[config.mk]
export PLATFORM = ihp-sg13g2
export DESIGN_NAME = crc5_tgt_flat
export DESIGN_NICKNAME = d
export VERILOG_FILES = /design/src/rtl/crc5_tgt_if.sv /design/src/rtl/crc5_tgt.sv /design/src/flat_wrapper.sv
export SDC_FILE = /design/constraint.sdc
export NUM_CORES = 1
export LEC_CHECK = 0
export ABC_AREA = 1
export BUFFER_PORTS_ARGS = -buffer_cell sg13g2_buf_2
export CORE_MARGIN = 22
export CORE_UTILIZATION = 41
export CTS_BUF_LIST = sg13g2_buf_2
export CTS_CLUSTER_SIZE = 6
export DETAILED_ROUTE_END_ITERATION = 16
export HOLD_SLACK_MARGIN = 0.15
export PLACE_DENSITY = 0.69
export REMOVE_ABC_BUFFERS = 1
export SLEW_MARGIN = 25
export SYNTH_ARGS = -nofsm -noshare
export SYNTH_HDL_FRONTEND = slang
export SYNTH_SLANG_ARGS = --single-unit
[constraint.sdc]
create_clock -name i_sys_clk -period 1 [get_ports i_sys_clk]
set_input_delay 0.2 -clock i_sys_clk [delete_from_list [all_inputs] [get_ports i_sys_clk]]
set_output_delay 0.2 -clock i_sys_clk [all_outputs]
set_load 0.1 [all_outputs]
[src/rtl/crc5_tgt_if.sv]
// ---------------------------------------------------------------------------
// crc5_tgt_if -- bundle of the CRC5 target control/data signals.
//   i_crc_init        : 1-cycle seed reload pulse (DDR CCC controller -> CRC)
//   i_txtgt_crc_en    : 1-cycle byte strobe (target TX -> CRC)
//   i_txtgt_crc_data  : byte to fold, MSB first
//   o_crc_value       : running CRC5
//   o_crc_valid       : CRC covers every accepted byte since last init
//   o_crc_busy        : byte fold in progress
//   o_crc_overrun     : sticky dropped-strobe flag
// master = byte producer side, slave = the CRC block.
// ---------------------------------------------------------------------------
interface crc5_tgt_if;
  logic       i_crc_init;
  logic       i_txtgt_crc_en;
  logic [7:0] i_txtgt_crc_data;
  logic [4:0] o_crc_value;
  logic       o_crc_valid;
  logic       o_crc_busy;
  logic       o_crc_overrun;

  modport master (
    output i_crc_init, i_txtgt_crc_en, i_txtgt_crc_data,
    input  o_crc_value, o_crc_valid, o_crc_busy, o_crc_overrun
  );

  modport slave (
    input  i_crc_init, i_txtgt_crc_en, i_txtgt_crc_data,
    output o_crc_value, o_crc_valid, o_crc_busy, o_crc_overrun
  );
endinterface

[src/rtl/crc5_tgt.sv]
// ---------------------------------------------------------------------------
// crc5_tgt -- running CRC5 (x^5+x^2+1, seed 5'b11111) over target TX bytes.
// Ports:
//   i_sys_clk : system clock, rising edge
//   i_sys_rst : asynchronous active-high reset
//   bus       : crc5_tgt_if.slave (init pulse, byte strobe/data, CRC value,
//               valid, busy, overrun)
// Build option CRC5_PARALLEL_EN:
//   undefined : serial IDLE/SHIFT datapath, one bit per clock, 8-cycle
//               latency, busy/overrun reporting.
//   defined   : whole byte folded in one clock, 1-cycle latency, busy and
//               overrun tied low, no FSM.
// ---------------------------------------------------------------------------
module crc5_tgt (
  input  logic       i_sys_clk,
  input  logic       i_sys_rst,
  crc5_tgt_if.slave  bus
);

  localparam int         DATA_W = 8;
  localparam logic [4:0] SEED   = 5'b11111;
  localparam logic [4:0] POLY   = 5'b00101;

  // Fold a single data bit into the CRC.
  function automatic logic [4:0] fold_bit(input logic [4:0] crc, input logic b);
    logic fb;
    fb = crc[4] ^ b;
    return {crc[3:0], 1'b0} ^ (fb ? POLY : 5'b00000);
  endfunction

  logic [4:0] val_q, val_d;
  logic       vld_q, vld_d;

`ifdef CRC5_PARALLEL_EN

  // Fold a whole byte, MSB first.
  function automatic logic [4:0] fold_byte(input logic [4:0] crc,
                                           input logic [DATA_W-1:0] d);
    logic [4:0] c;
    c = crc;
    for (int i = DATA_W - 1; i >= 0; i--) c = fold_bit(c, d[i]);
    return c;
  endfunction

  // Init applies before a same-cycle byte, so the byte starts from the seed.
  logic [4:0] base_val;
  assign base_val = bus.i_crc_init ? SEED : val_q;

  always_comb begin
    val_d = val_q;
    vld_d = vld_q;
    if (bus.i_crc_init) begin
      val_d = SEED;
      vld_d = 1'b0;
    end
    if (bus.i_txtgt_crc_en) begin
      val_d = fold_byte(base_val, bus.i_txtgt_crc_data);
      vld_d = 1'b1;
    end
  end

  always_ff @(posedge i_sys_clk or posedge i_sys_rst) begin
    if (i_sys_rst) begin
      val_q <= SEED;
      vld_q <= 1'b0;
    end else begin
      val_q <= val_d;
      vld_q <= vld_d;
    end
  end

  assign bus.o_crc_busy    = 1'b0;
  assign bus.o_crc_overrun = 1'b0;

`else

  typedef enum logic {IDLE, SHIFT} state_t;

  state_t      state_q, state_d;
  logic [2:0]  cnt_q, cnt_d;
  logic [DATA_W-1:0] sh_q, sh_d;
  logic [4:0]  work_q, work_d;
  logic        ovr_q, ovr_d;
  logic [4:0]  fold_nxt;

  assign fold_nxt = fold_bit(work_q, sh_q[DATA_W-1]);

  always_comb begin
    state_d = state_q;
    cnt_d   = cnt_q;
    sh_d    = sh_q;
    work_d  = work_q;
    val_d   = val_q;
    vld_d   = vld_q;
    ovr_d   = ovr_q;
    if (bus.i_crc_init) begin
      // Abort any byte in flight and restart from the seed; a coincident
      // strobe is a legal first byte, not an overrun.
      state_d = IDLE;
      cnt_d   = 3'd0;
      val_d   = SEED;
      work_d  = SEED;
      vld_d   = 1'b0;
      ovr_d   = 1'b0;
      if (bus.i_txtgt_crc_en) begin
        state_d = SHIFT;
        sh_d    = bus.i_txtgt_crc_data;
      end
    end else begin
      case (state_q)
        IDLE: begin
          if (bus.i_txtgt_crc_en) begin
            state_d = SHIFT;
            cnt_d   = 3'd0;
            sh_d    = bus.i_txtgt_crc_data;
            work_d  = val_q;
            vld_d   = 1'b0;
          end
        end
        SHIFT: begin
          work_d = fold_nxt;
          sh_d   = {sh_q[DATA_W-2:0], 1'b0};
          cnt_d  = cnt_q + 3'd1;
          if (cnt_q == 3'd7) begin
            val_d   = fold_nxt;
            vld_d   = 1'b1;
            state_d = IDLE;
            // A strobe on the final fold clock chains straight into the next
            // byte (1 byte / 8 clocks). work_d already holds the finished
            // CRC and the counter wraps to 0. Valid stays low because the
            // new byte is not yet covered.
            if (bus.i_txtgt_crc_en) begin
              state_d = SHIFT;
              sh_d    = bus.i_txtgt_crc_data;
              vld_d   = 1'b0;
            end
          end else if (bus.i_txtgt_crc_en) begin
            ovr_d = 1'b1;
          end
        end
        default: state_d = IDLE;
      endcase
    end
  end

  always_ff @(posedge i_sys_clk or posedge i_sys_rst) begin
    if (i_sys_rst) begin
      state_q <= IDLE;
      cnt_q   <= 3'd0;
      sh_q    <= '0;
      work_q  <= SEED;
      val_q   <= SEED;
      vld_q   <= 1'b0;
      ovr_q   <= 1'b0;
    end else begin
      state_q <= state_d;
      cnt_q   <= cnt_d;
      sh_q    <= sh_d;
      work_q  <= work_d;
      val_q   <= val_d;
      vld_q   <= vld_d;
      ovr_q   <= ovr_d;
    end
  end

  assign bus.o_crc_busy    = (state_q == SHIFT);
  assign bus.o_crc_overrun = ovr_q;

`endif

  assign bus.o_crc_value = val_q;
  assign bus.o_crc_valid = vld_q;

endmodule
[src/flat_wrapper.sv]
// flat-port wrapper written by rule: the top's interface ports become plain ports
module crc5_tgt_flat 
  (i_sys_clk, i_sys_rst, bus_i_crc_init, bus_i_txtgt_crc_en, bus_i_txtgt_crc_data, bus_o_crc_value, bus_o_crc_valid, bus_o_crc_busy, bus_o_crc_overrun);
  crc5_tgt_if bus_i ();
  input  logic i_sys_clk;
  input  logic i_sys_rst;
  input wire logic [$bits(bus_i.i_crc_init)-1:0] bus_i_crc_init;
  input wire logic [$bits(bus_i.i_txtgt_crc_en)-1:0] bus_i_txtgt_crc_en;
  input wire logic [$bits(bus_i.i_txtgt_crc_data)-1:0] bus_i_txtgt_crc_data;
  output wire logic [$bits(bus_i.o_crc_value)-1:0] bus_o_crc_value;
  output wire logic [$bits(bus_i.o_crc_valid)-1:0] bus_o_crc_valid;
  output wire logic [$bits(bus_i.o_crc_busy)-1:0] bus_o_crc_busy;
  output wire logic [$bits(bus_i.o_crc_overrun)-1:0] bus_o_crc_overrun;
  assign bus_i.i_crc_init = bus_i_crc_init;
  assign bus_i.i_txtgt_crc_en = bus_i_txtgt_crc_en;
  assign bus_i.i_txtgt_crc_data = bus_i_txtgt_crc_data;
  assign bus_o_crc_value = bus_i.o_crc_value;
  assign bus_o_crc_valid = bus_i.o_crc_valid;
  assign bus_o_crc_busy = bus_i.o_crc_busy;
  assign bus_o_crc_overrun = bus_i.o_crc_overrun;
  crc5_tgt u_core (.i_sys_clk(i_sys_clk), .i_sys_rst(i_sys_rst), .bus(bus_i));
endmodule
# Yosys cells after proc, flatten, opt, wreduce, memory -nomap -nowiden
# Index checks and enable logic that the tools add are counted.
[totals]
ff_bits = 24
latchBits = 0
ram_bits = 0
mem_bits_ro = 0
inputBits = 12
out_inout_bits = 8
wordCells = 49
memories = 0
[op_classes]
add_sub_neg = 1
mul = 0
div_mod_pow = 0
n_lt_le_gt_ge = 0
eq_ne = 4
shifts = 0
muxes = 28
n_bitwise = 3
reduce_logical = 6
[op_table]
columns = ["cell", "n"]
rows = [
  ["$mux W8", 4],
  ["$mux W5", 5],
  ["$pmux W8 S2", 1],
  ["$mux W1", 11],
  ["$pmux W5 S2", 1],
  ["$mux W3", 3],
  ["$ne A3 B3 Y1 const B", 2],
  ["$pmux W3 S2", 1],
  ["$reduce_bool A2 Y1", 3],
  ["$xor A5 B5 Y5", 1],
  ["$pmux W1 S2", 2],
  ["$reduce_and A2 Y1", 2],
  ["$add A3 B1 Y3 const B", 1],
  ["$eq A3 B3 Y1 const B", 1],
  ["$reduce_and A3 Y1", 1],
  ["$ne A2 B2 Y1 const B", 1],
  ["$not A1 Y1", 1],
  ["$xor A1 B1 Y1", 1],
]

# Longest topological paths before layout
# Gate-level depths: netlist (run 1).
[depth]
word_depth = 6
mapped_depth = 7
ltp_nobuf = 7

# Worst setup path before layout (run 1)
# No wires, ideal clock.
[synth_path]
path_type = "register to register"
from = "register u_core.state_q (netlist: u_core.bus.o_crc_busy)"
to = "register u_core.val_q[0] (netlist: u_core.bus.o_crc_value[0])"
setup_ps = 129
arrival_ps = 1016
required_ps = 871
slack_ps = -145
stages_incl_launch_ff = 6
path_buffers = 1
period_less_slack_ps = 1145
cell_sequence = "dfrbpq_1 > inv_1 > nor2_2 > buf_4 > nand3_1 > o21ai_1"
[synth_via]
elab_chain_len = 2
[synth_rtl]
columns = ["element", "line", "text"]
rows = [
  ["start: declaration", "crc5_tgt.sv:79", "state_t state_q, state_d;"],
  ["start signal: assignment", "crc5_tgt.sv:156", "state_q <= state_d;"],
  ["$reduce_bool A2 Y1 (no source line)", "-", ""],
  ["$reduce_and A2 Y1 (no source line)", "-", ""],
  ["end signal: assignment", "crc5_tgt.sv:160", "val_q <= val_d;"],
  ["end: declaration", "crc5_tgt.sv:31", "logic [4:0] val_q, val_d;"],
]
# No other way between the ends.
# A chain may end at the register's enable or synchronous reset.

# Worst setup path after layout (run 1)
[layout_path]
from = "register u_core.cnt_q[0]"
to = "register u_core.sh_q[1]"
[layout_via]
elab_chain_len = 4
[layout_rtl]
columns = ["element", "line", "text"]
rows = [
  ["start: declaration", "crc5_tgt.sv:80", "logic [2:0] cnt_q, cnt_d;"],
  ["start signal: assignment", "crc5_tgt.sv:157", "cnt_q <= cnt_d;"],
  ["$eq A3 B3 Y1", "crc5_tgt.sv:124", "if (cnt_q == 3'd7) begin"],
  ["$mux W8", "crc5_tgt.sv:124", ""],
  ["$pmux W8 S2", "crc5_tgt.sv:110", "case (state_q)"],
  ["$mux W8", "crc5_tgt.sv:96", "if (bus.i_crc_init) begin"],
  ["via u_core.sh_d[1]", "crc5_tgt.sv:81", "logic [DATA_W-1:0] sh_q, sh_d;"],
  ["end signal: assignment", "crc5_tgt.sv:150", "sh_q <= '0;"],
  ["end signal: assignment", "crc5_tgt.sv:158", "sh_q <= sh_d;"],
  ["end: declaration", "crc5_tgt.sv:81", ""],
]
# The timed path passes the listed nets, and every way through them passes these cells.

==> results.json, run 1 <==
{
  "via_per_inst": 5.78,
  "power.leakage_uw": 0.161,
  "die-width_um": 115,
  "synth-seq-cells": 24,
  "drc": 0,
  "core-area_um2": 4830,
  "period_share_pct": 90.2,
  "cts_hold_buf": 0,
  "synth_commonest_cells": "32 x nand2_1, 24 x dfrbpq_1, 20 x inv_1",
  "max_slew.worst_pin.slew_ps": 217,
  "grt_max_degree": 9,
  "wl_per_cell_um": 21.4,
  "min_delay_path_depth": 3,
  "end_kind": "flop",
  "antenna_found_initial": 0,
  "synth_area_um2": 2080,
  "fin_nets": 183,
  "syn_inst": 134,
  "critPathKind": "flop to flop",
  "dpl_cell_area_um2": 2300,
  "final_area_um2": 2370,
  "drive_gt1_share_pct": 23.1,
  "n_tap_cell": 0,
  "critPathLaunchType": "flop",
  "cts_tree": "done",
  "insertion_delay_ps": 210,
  "fp.dieH_um": 115,
  "layout_setup_ws_ps": 98.2,
  "synth_top_area_share_pct": 56.6,
  "ir_worst_vdd_mv": 10.8,
  "synth.top_cells.by_area": "dfrbpq_1 57%, nand2_1 11%, o21ai_1 6.6%",
  "drtPass1Iterations": 4,
  "final_util_pct": 49.1,
  "ys_warn_count": 1,
  "yosysMostFrequentCell": "nand2_1",
  "total_power_uw": 1980,
  "ioPinCount": 20,
  "grt-ovfl-total": 0,
  "portBuffers": 19,
  "period_needed_ps": 902,
  "preCtsSetupSlack_ps": 31.4,
  "grt_pass1_wl_mm": 5.75,
  "finalMaxSlewViolations": 0,
  "rows": 18,
  "fillers": 304,
  "cts_sinks": 24,
  "cts.root.buffer_cell": "buf_2",
  "yosys.cell_types.count": 18,
  "drt-initial-drc-count": 54,
  "r2r.worst_path.cells": 6,
  "track_usage_pct": 4.12,
  "worst_clock_skew_ps": 8.50,
  "drv_fanout": 0,
  "wirelength_mm": 3.62,
  "die_area_um2": 13300,
  "maxCapViolations": 0,
  "synth_ff_type": "dfrbpq_1",
  "rsz0062_at_grt": "false",
  "cp_max_fo": 6,
  "p_per_area_nw_per_um2": 833,
  "path_clk_slew_ps": 60,
  "syn-mean-instance-area_um2": 15.5,
  "critPathRequiredTime_ps": 1090,
  "hp-class": "primary input to flop",
  "syn_to_final_growth_pct": 14.2,
  "max_freq_mhz": 1110,
  "gp_congestion": 0.497,
  "hpwl_mm": 2.86,
  "yosysTopAreaCell": "dfrbpq_1",
  "grt_pass1_vias": 987,
  "vias": 977,
  "setup_viol": 0,
  "critical_path_arrival_ps": 990,
  "antenna_left": 0,
  "yosysSeqAreaShare_pct": 56.6,
  "h-tree-depth": 2,
  "numCtsBuffers": 5,
  "hold_viol": 0,
  "slew_headroom_pct": 91.3,
  "status": "finished clean",
  "start_util_pct": 42.9,
  "finalSetupTns_ps": 0,
  "cts_buffer_depth": 2,
  "antenna_cells": 0
}
## registers in the layout (all words and copies together) (netlist names)
register and count:
u_core.sh_q 8, u_core.bus.o_crc_value 5, u_core.work_q 5, u_core.cnt_q 3, u_core.bus.o_crc_busy 1, u_core.bus.o_crc_overrun 1, u_core.bus.o_crc_valid 1
## cell families (layout without fill, tap and decap cells)
kind of cell / count (synthesis) / in the layout / share of synthesized area, %
DFF: 24 / 24 / 56.6
and+or+nand+nor: 56 / 56 / 22.1
AOI/OAI and AO/OA: 29 / 29 / 13.6
buffers and inverters: 25 / 60 / 7.61
## stage by stage
step                      hold WS, ps  cells
after floorplan                   261    132
after global placement            276    161
after detailed placement          279    161
after CTS                         177    166
after global routing              162    169
final                             180    169
## area by class of cell
cell class / instances / area [um^2] / area share (%)
repair buffers: 32 / 272 / 11.5
inverters: 23 / 134 / 5.66
multi-input cells: 85 / 742 / 31.3
clock buffers: 5 / 45.4 / 1.91
flip-flops and latches: 24 / 1180 / 49.7
## layout by cell type (no fill, tap or decap)
master    Yosys  layout
nand4_1       1       1
nand2_2       2       2
nor2_2        4       4
dfrbpq_1     24      23
inv_4         1       1
a21oi_2       1       1
inv_2         2       2
a221oi_1      1       1
nor2b_2       1       1
a21oi_1       7       7
a22oi_1       5       5
inv_1        20      20
nor2_1        4       4
o21ai_1      15      15
nand3_1      12      12
buf_1         0      10
nand2_1      32      32
dfrbpq_2      0       1
buf_2         1      27
## metal layers
| metal | global-route usage (%) | vias to the layer above | wire length (um) |
|---|---|---|---|
| Metal2 | 9.88 | 443 | 1880 |
| Metal4 | 0 | 2 | 28 |
| Metal3 | 6.96 | 9 | 1690 |
| Metal5 | 0 | - | 13 |
| Metal1 | - | 523 | - |
## critical path, stage by stage, from the launching register on
cell	delay [ps]
dfrbpq_1	240
nand2_2	70
nor2b_2	130
nor2_2	100
nor2_2	130
nand2_1	80
nand3_1	40
## path summary, 6_finish.rpt
kind,from,endpoint,slack (ps)
max in group asynchronous,i_sys_rst,u_core.bus.o_crc_value[0],490
worst min-delay path,bus_i_txtgt_crc_data[6],u_core.sh_q[6],180
worst max register to register,u_core.cnt_q[0],u_core.sh_q[1],100
min in group asynchronous,i_sys_rst,u_core.sh_q[0],300
worst max-delay path,u_core.cnt_q[0],u_core.sh_q[1],100
worst min register to register,u_core.cnt_q[2],u_core.cnt_q[2],300
## report_power, final
| part | internal [uW] | switching, uW |
|---|---|---|
| Sequential | 1420 | 50.2 |
| Combinational | 77.5 | 144 |
| Clock | 99.9 | 186 |
## what timing repair did
item | CTS | global route
setup buffers | 0 | 3
resized for setup | 0 | 1
hold endpoints to repair | 0 | 0
setup endpoints to repair | 0 | 13
Note: power is estimated with default switching activity, not from simulation.
==> run 2: changes to the inputs <==
Settings changed: BUFFER_PORTS_ARGS -buffer_cell sg13g2_buf_2 to -buffer_cell sg13g2_buf_4, REMOVE_ABC_BUFFERS 1 to unset.
==> results.json, run 2 (same netlist as run 1, synthesis figures left out) <==
{
  "status": "finished clean",
  "period_share_pct": 91.5,
  "numCtsBuffers": 5,
  "insertion_delay_ps": 210,
  "gp_congestion": 0.497,
  "die-width_um": 115,
  "cts_buffer_depth": 2,
  "grt_max_degree": 9,
  "hpwl_mm": 2.86,
  "portBuffers": 19,
  "slew_headroom_pct": 88.9,
  "maxCapViolations": 0,
  "hp-class": "primary input to flop",
  "drive_gt1_share_pct": 24.9,
  "top_register": "u_core.sh_q",
  "drv_fanout": 0,
  "wl_per_cell_um": 20.8,
  "start_util_pct": 42.9,
  "rows": 18,
  "cp_max_fo": 8,
  "hold_viol": 0,
  "max_slew.worst_pin.slew_ps": 279,
  "track_usage_pct": 4.10,
  "die_area_um2": 13300,
  "cts_sinks": 24,
  "wirelength_mm": 3.51,
  "vias": 954,
  "fin_cells": 169,
  "p_per_area_nw_per_um2": 827,
  "post_cts.repair.setup_buffers": 0,
  "fillers": 293,
  "drc": 0,
  "min_delay_path_depth": 3,
  "reg2reg_from": "u_core.bus.o_crc_busy",
  "antenna_found_initial": 0,
  "largest_reg_flops": 8,
  "cts_tree": "done",
  "r2r.worst_path.cells": 5,
  "end_kind": "flop",
  "multi_input_area_um2": 742,
  "total_power_uw": 2050,
  "syn_to_final_growth_pct": 19.8,
  "cts.root.buffer_cell": "buf_2",
  "cts-resized-gates": 0,
  "worst_clock_skew_ps": 8.72,
  "critical_path.startpoint": "u_core.bus.o_crc_busy",
  "rsz0062_at_grt": "true",
  "via_per_inst": 5.64,
  "setup_viol": 0,
  "finalMaxSlewViolations": 0,
  "h-tree-depth": 2,
  "hold_path_startpoint": "bus_i_txtgt_crc_data[6]",
  "cts_hold_buf": 0,
  "antenna_left": 0,
  "wl_metal2_mm": 1.82,
  "layout_commonest_cell": "nand2_1",
  "metal3_length_mm": 1.59,
  "grt_pass1_wl_mm": 5.82,
  "ir_worst_vdd_mv": 7.80,
  "critical_path_arrival_ps": 990,
  "critPathKind": "flop to flop",
  "grt_pass1_vias": 979,
  "drtPass1Iterations": 4,
  "core-area_um2": 4830,
  "power.leakage_uw": 0.156,
  "dp_cells": 161,
  "n_tap_cell": 0,
  "regArea_um2": 1180,
  "critPathLaunchType": "flop",
  "fp.dieH_um": 115,
  "grt-ovfl-total": 0,
  "max_freq_mhz": 1090,
  "route.metal4.wl_um": 101,
  "critPathRequiredTime_ps": 1080,
  "ioPinCount": 20,
  "antenna_cells": 0,
  "synth_nets": 146,
  "final_cell_mix": "32 x nand2_1, 23 x dfrbpq_1, 20 x inv_1, 20 x buf_4, 15 x o21ai_1",
  "drt-initial-drc-count": 53,
  "fin_nets": 180,
  "period_needed_ps": 915,
  "path_clk_slew_ps": 70
}
==> run 2: cell types whose count changed in the layout (fill, tap and decap cells not counted) <==
cell	before	now
buf_1	10	7
buf_4	0	20
buf_2	27	10
==> run 2: layout make-up <==
cell class | instances | share of cell area, %
sequential | 24 | 47.4
multi-input combinational | 85 | 29.9
timing repair buffer | 29 | 14.5
inverter | 23 | 5.40
clock buffer | 8 | 2.92
==> run 2: worst paths after layout <==
path                       slack, ps                         to
setup reg to reg                  90           u_core.work_q[0]
hold reg to reg                  290            u_core.cnt_q[2]
setup / recovery                  90           u_core.work_q[0]
min in group asynchronous        310             u_core.sh_q[6]
hold / removal                   170             u_core.sh_q[6]
max in group asynchronous        490  u_core.bus.o_crc_value[0]
==> run 2: metrics by stage <==
stage / setup WS, ps / setup TNS, ps / area (um^2) / hold WS [ps] / util (%)
2_1_floorplan: 34.4 / 0 / 2080 / 261 / -
3_3_place_gp: 57.0 / 0 / 2410 / 276 / 49.9
3_5_place_dp: 74.7 / 0 / 2410 / 273 / 49.9
4_1_cts: 83.4 / 0 / 2490 / 166 / 51.4
5_1_grt: -4.72 / -4.72 / 2490 / 168 / 51.4
6_report: 85.0 / 0 / 2490 / 170 / 51.4
==> run 2: routing by layer <==
layer / part of all wire, % / track usage, % / vias to the layer above
Metal1: - / - / 525
Metal2: 52 / 10.5 / 406
Metal3: 45 / 6.31 / 23
Metal4: 2.9 / 0.150 / 0
Metal5: 0 / 0 / -
==> run 2: where the power goes <==
part           switching (uW)  total (uW)  internal [uW]
clock                     203         360            157
combinational             140         230           89.7
sequential               48.8        1460           1420
==> run 2: critical path: stages (launching register included) <==
cell and delay [ps]:
dfrbpq_2 230, inv_1 50, nor2_2 140, buf_2 160, nand3_1 120, a22oi_1 100
==> run 3: changes to the inputs <==
Settings changed: BUFFER_PORTS_ARGS -buffer_cell sg13g2_buf_4 to unset, CORE_AREA set to 22 22 85 88, CORE_MARGIN 22 to unset, CORE_UTILIZATION 41 to unset, DIE_AREA set to 0 0 107 110, DONT_BUFFER_PORTS set to 1, PLACE_DENSITY 0.69 to 0.79, REMOVE_ABC_BUFFERS set to 1.
==> results.json, run 3 (same netlist as run 1, synthesis figures left out) <==
{
  "wl_per_cell_um": 22.4,
  "critical_path_arrival_ps": 1070,
  "grt_pass1_wl_mm": 6.03,
  "finalMaxSlewViolations": 0,
  "final_cell_mix": "32 x nand2_1, 24 x dfrbpq_1, 20 x inv_1, 15 x o21ai_1, 13 x buf_2",
  "antenna_found_initial": 0,
  "worst_r2r_endpoint": "u_core.work_q[4]",
  "min_to": "u_core.work_q[0]",
  "worst_clock_skew_ps": 6.90,
  "crit_path_max_incr_delay_ps": 390,
  "cts_sinks": 24,
  "hpwl_mm": 2.69,
  "critPathRequiredTime_ps": 1090,
  "h-tree-depth": 2,
  "grt-ovfl-total": 0,
  "setup_viol": 0,
  "ioPinCount": 20,
  "finalSetupTns_ps": 0,
  "drv_fanout": 0,
  "metal3_length_mm": 1.63,
  "r2r.worst_path.cells": 7,
  "rows": 17,
  "fin_cells": 167,
  "drc": 0,
  "cts.root.buffer_cell": "buf_2",
  "start_util_pct": 51.4,
  "grt_pass1_vias": 997,
  "ir_worst_vdd_mv": 4.01,
  "core-area_um2": 4040,
  "critPathKind": "primary input to flop",
  "cts_buffer_depth": 2,
  "max_freq_mhz": 1010,
  "path_cells": "dlygate4sd3_1 -> inv_2 -> nand2_1 -> buf_1 -> nand2_1 -> o21ai_1 -> inv_1",
  "hold_path_startpoint": "bus_i_crc_init",
  "p_per_area_nw_per_um2": 817,
  "die-width_um": 107,
  "route.metal4.wl_um": 73,
  "r2r_slack_ps": 80,
  "wl_metal2_mm": 2.04,
  "status": "finished clean",
  "antenna_cells": 0,
  "cp_max_fo": 8,
  "hold_viol": 0,
  "top_register": "u_core.sh_q",
  "cts_tree": "done",
  "n_tap_cell": 0,
  "max_slew.worst_pin.slew_ps": 272,
  "antenna_left": 0,
  "wirelength_mm": 3.74,
  "dp_cells": 148,
  "drtPass1Iterations": 4,
  "final_util_pct": 60.1,
  "vias": 992,
  "cpMaxStageDelayCell": "dlygate4sd3_1",
  "end_kind": "flop",
  "reg2reg_from": "u_core.bus.o_crc_busy",
  "critPathLaunchType": "primary input",
  "final_area_um2": 2430,
  "layout_commonest_cell": "nand2_1",
  "largest_reg_flops": 8,
  "min_delay_path_depth": 3,
  "fp.dieH_um": 110,
  "cpMostUsedCell": "nand2_1",
  "period_needed_ps": 986,
  "total_power_uw": 1980,
  "grt_max_degree": 9,
  "drive_gt1_share_pct": 15.0,
  "syn_to_final_growth_pct": 17.0,
  "via_per_inst": 5.94,
  "numCtsBuffers": 5,
  "drt-initial-drc-count": 73,
  "path_clk_slew_ps": 60,
  "insertion_delay_ps": 200,
  "slew_headroom_pct": 89.2,
  "die_area_um2": 11800,
  "power.leakage_uw": 0.114,
  "gp_congestion": 0.507,
  "hp-class": "primary input to flop",
  "portBuffers": 0,
  "period_share_pct": 98.6,
  "fillers": 214,
  "dpl_cell_area_um2": 2180,
  "track_usage_pct": 4.80,
  "maxCapViolations": 0,
  "fin_nets": 181
}
-- run 3: cell types whose count changed in the layout (fill, tap and decap cells not counted), sizes merged --
cell / before / now
buf: 37 / 25
dlygate4sd3: 0 / 10
-- run 3: area by class of cell --
class,count,area (um^2),share of cell area (%)
clock buffers,5,45.4,1.87
repair buffers,30,330,13.6
multi-input cells,85,742,30.6
inverters,23,134,5.53
flip-flops and latches,24,1180,48.4
-- run 3: where the power goes --
part	internal [uW]	switching [uW]
combinational	85.3	143
sequential	1420	50.0
clock	100	187
-- run 3: worst max-delay path by stage --
| stage | from | to | depth (start not counted) |
|---|---|---|---|
| final | bus_i_txtgt_crc_en | u_core.work_q[4] | 7 |
| after global routing | bus_i_txtgt_crc_en | u_core.work_q[4] | 7 |
| after CTS | u_core.bus.o_crc_busy | bus_o_crc_busy | 2 |
| after detailed placement | u_core.cnt_q[0] | u_core.sh_q[2] | 6 |
| after global placement | u_core.cnt_q[0] | u_core.sh_q[2] | 6 |
| after floorplan | u_core.bus.o_crc_busy | u_core.sh_q[1] | 7 |
-- run 3: repair_timing --
action / CTS / global route
endpoints found under the setup margin: 0 / 7
setup buffers: 0 / 4
hold buffers: 9 / 1
hold endpoints to repair: 10 / 1
resized for setup: 0 / 1
-- run 3: routing by layer --
metal	part of all wire (%)	GRT usage (%)	up-vias
Metal5	0	0	-
Metal4	1.9	0	0
Metal3	44	7.39	18
Metal2	55	12.3	452
Metal1	-	-	522
-- run 3: stage by stage --
step                      hold slack, ps  setup WS, ps
final                                183          14.2
after global routing                 160         -13.1
after CTS                            159          32.3
after detailed placement             278          99.5
after global placement               277           101
after floorplan                      261          -226
-- run 3: critical path: cells and delay by family --
family | cells | cell delay, ps
simple gates | 2 | 160
buf+inv | 4 | 670
compound gates | 1 | 50
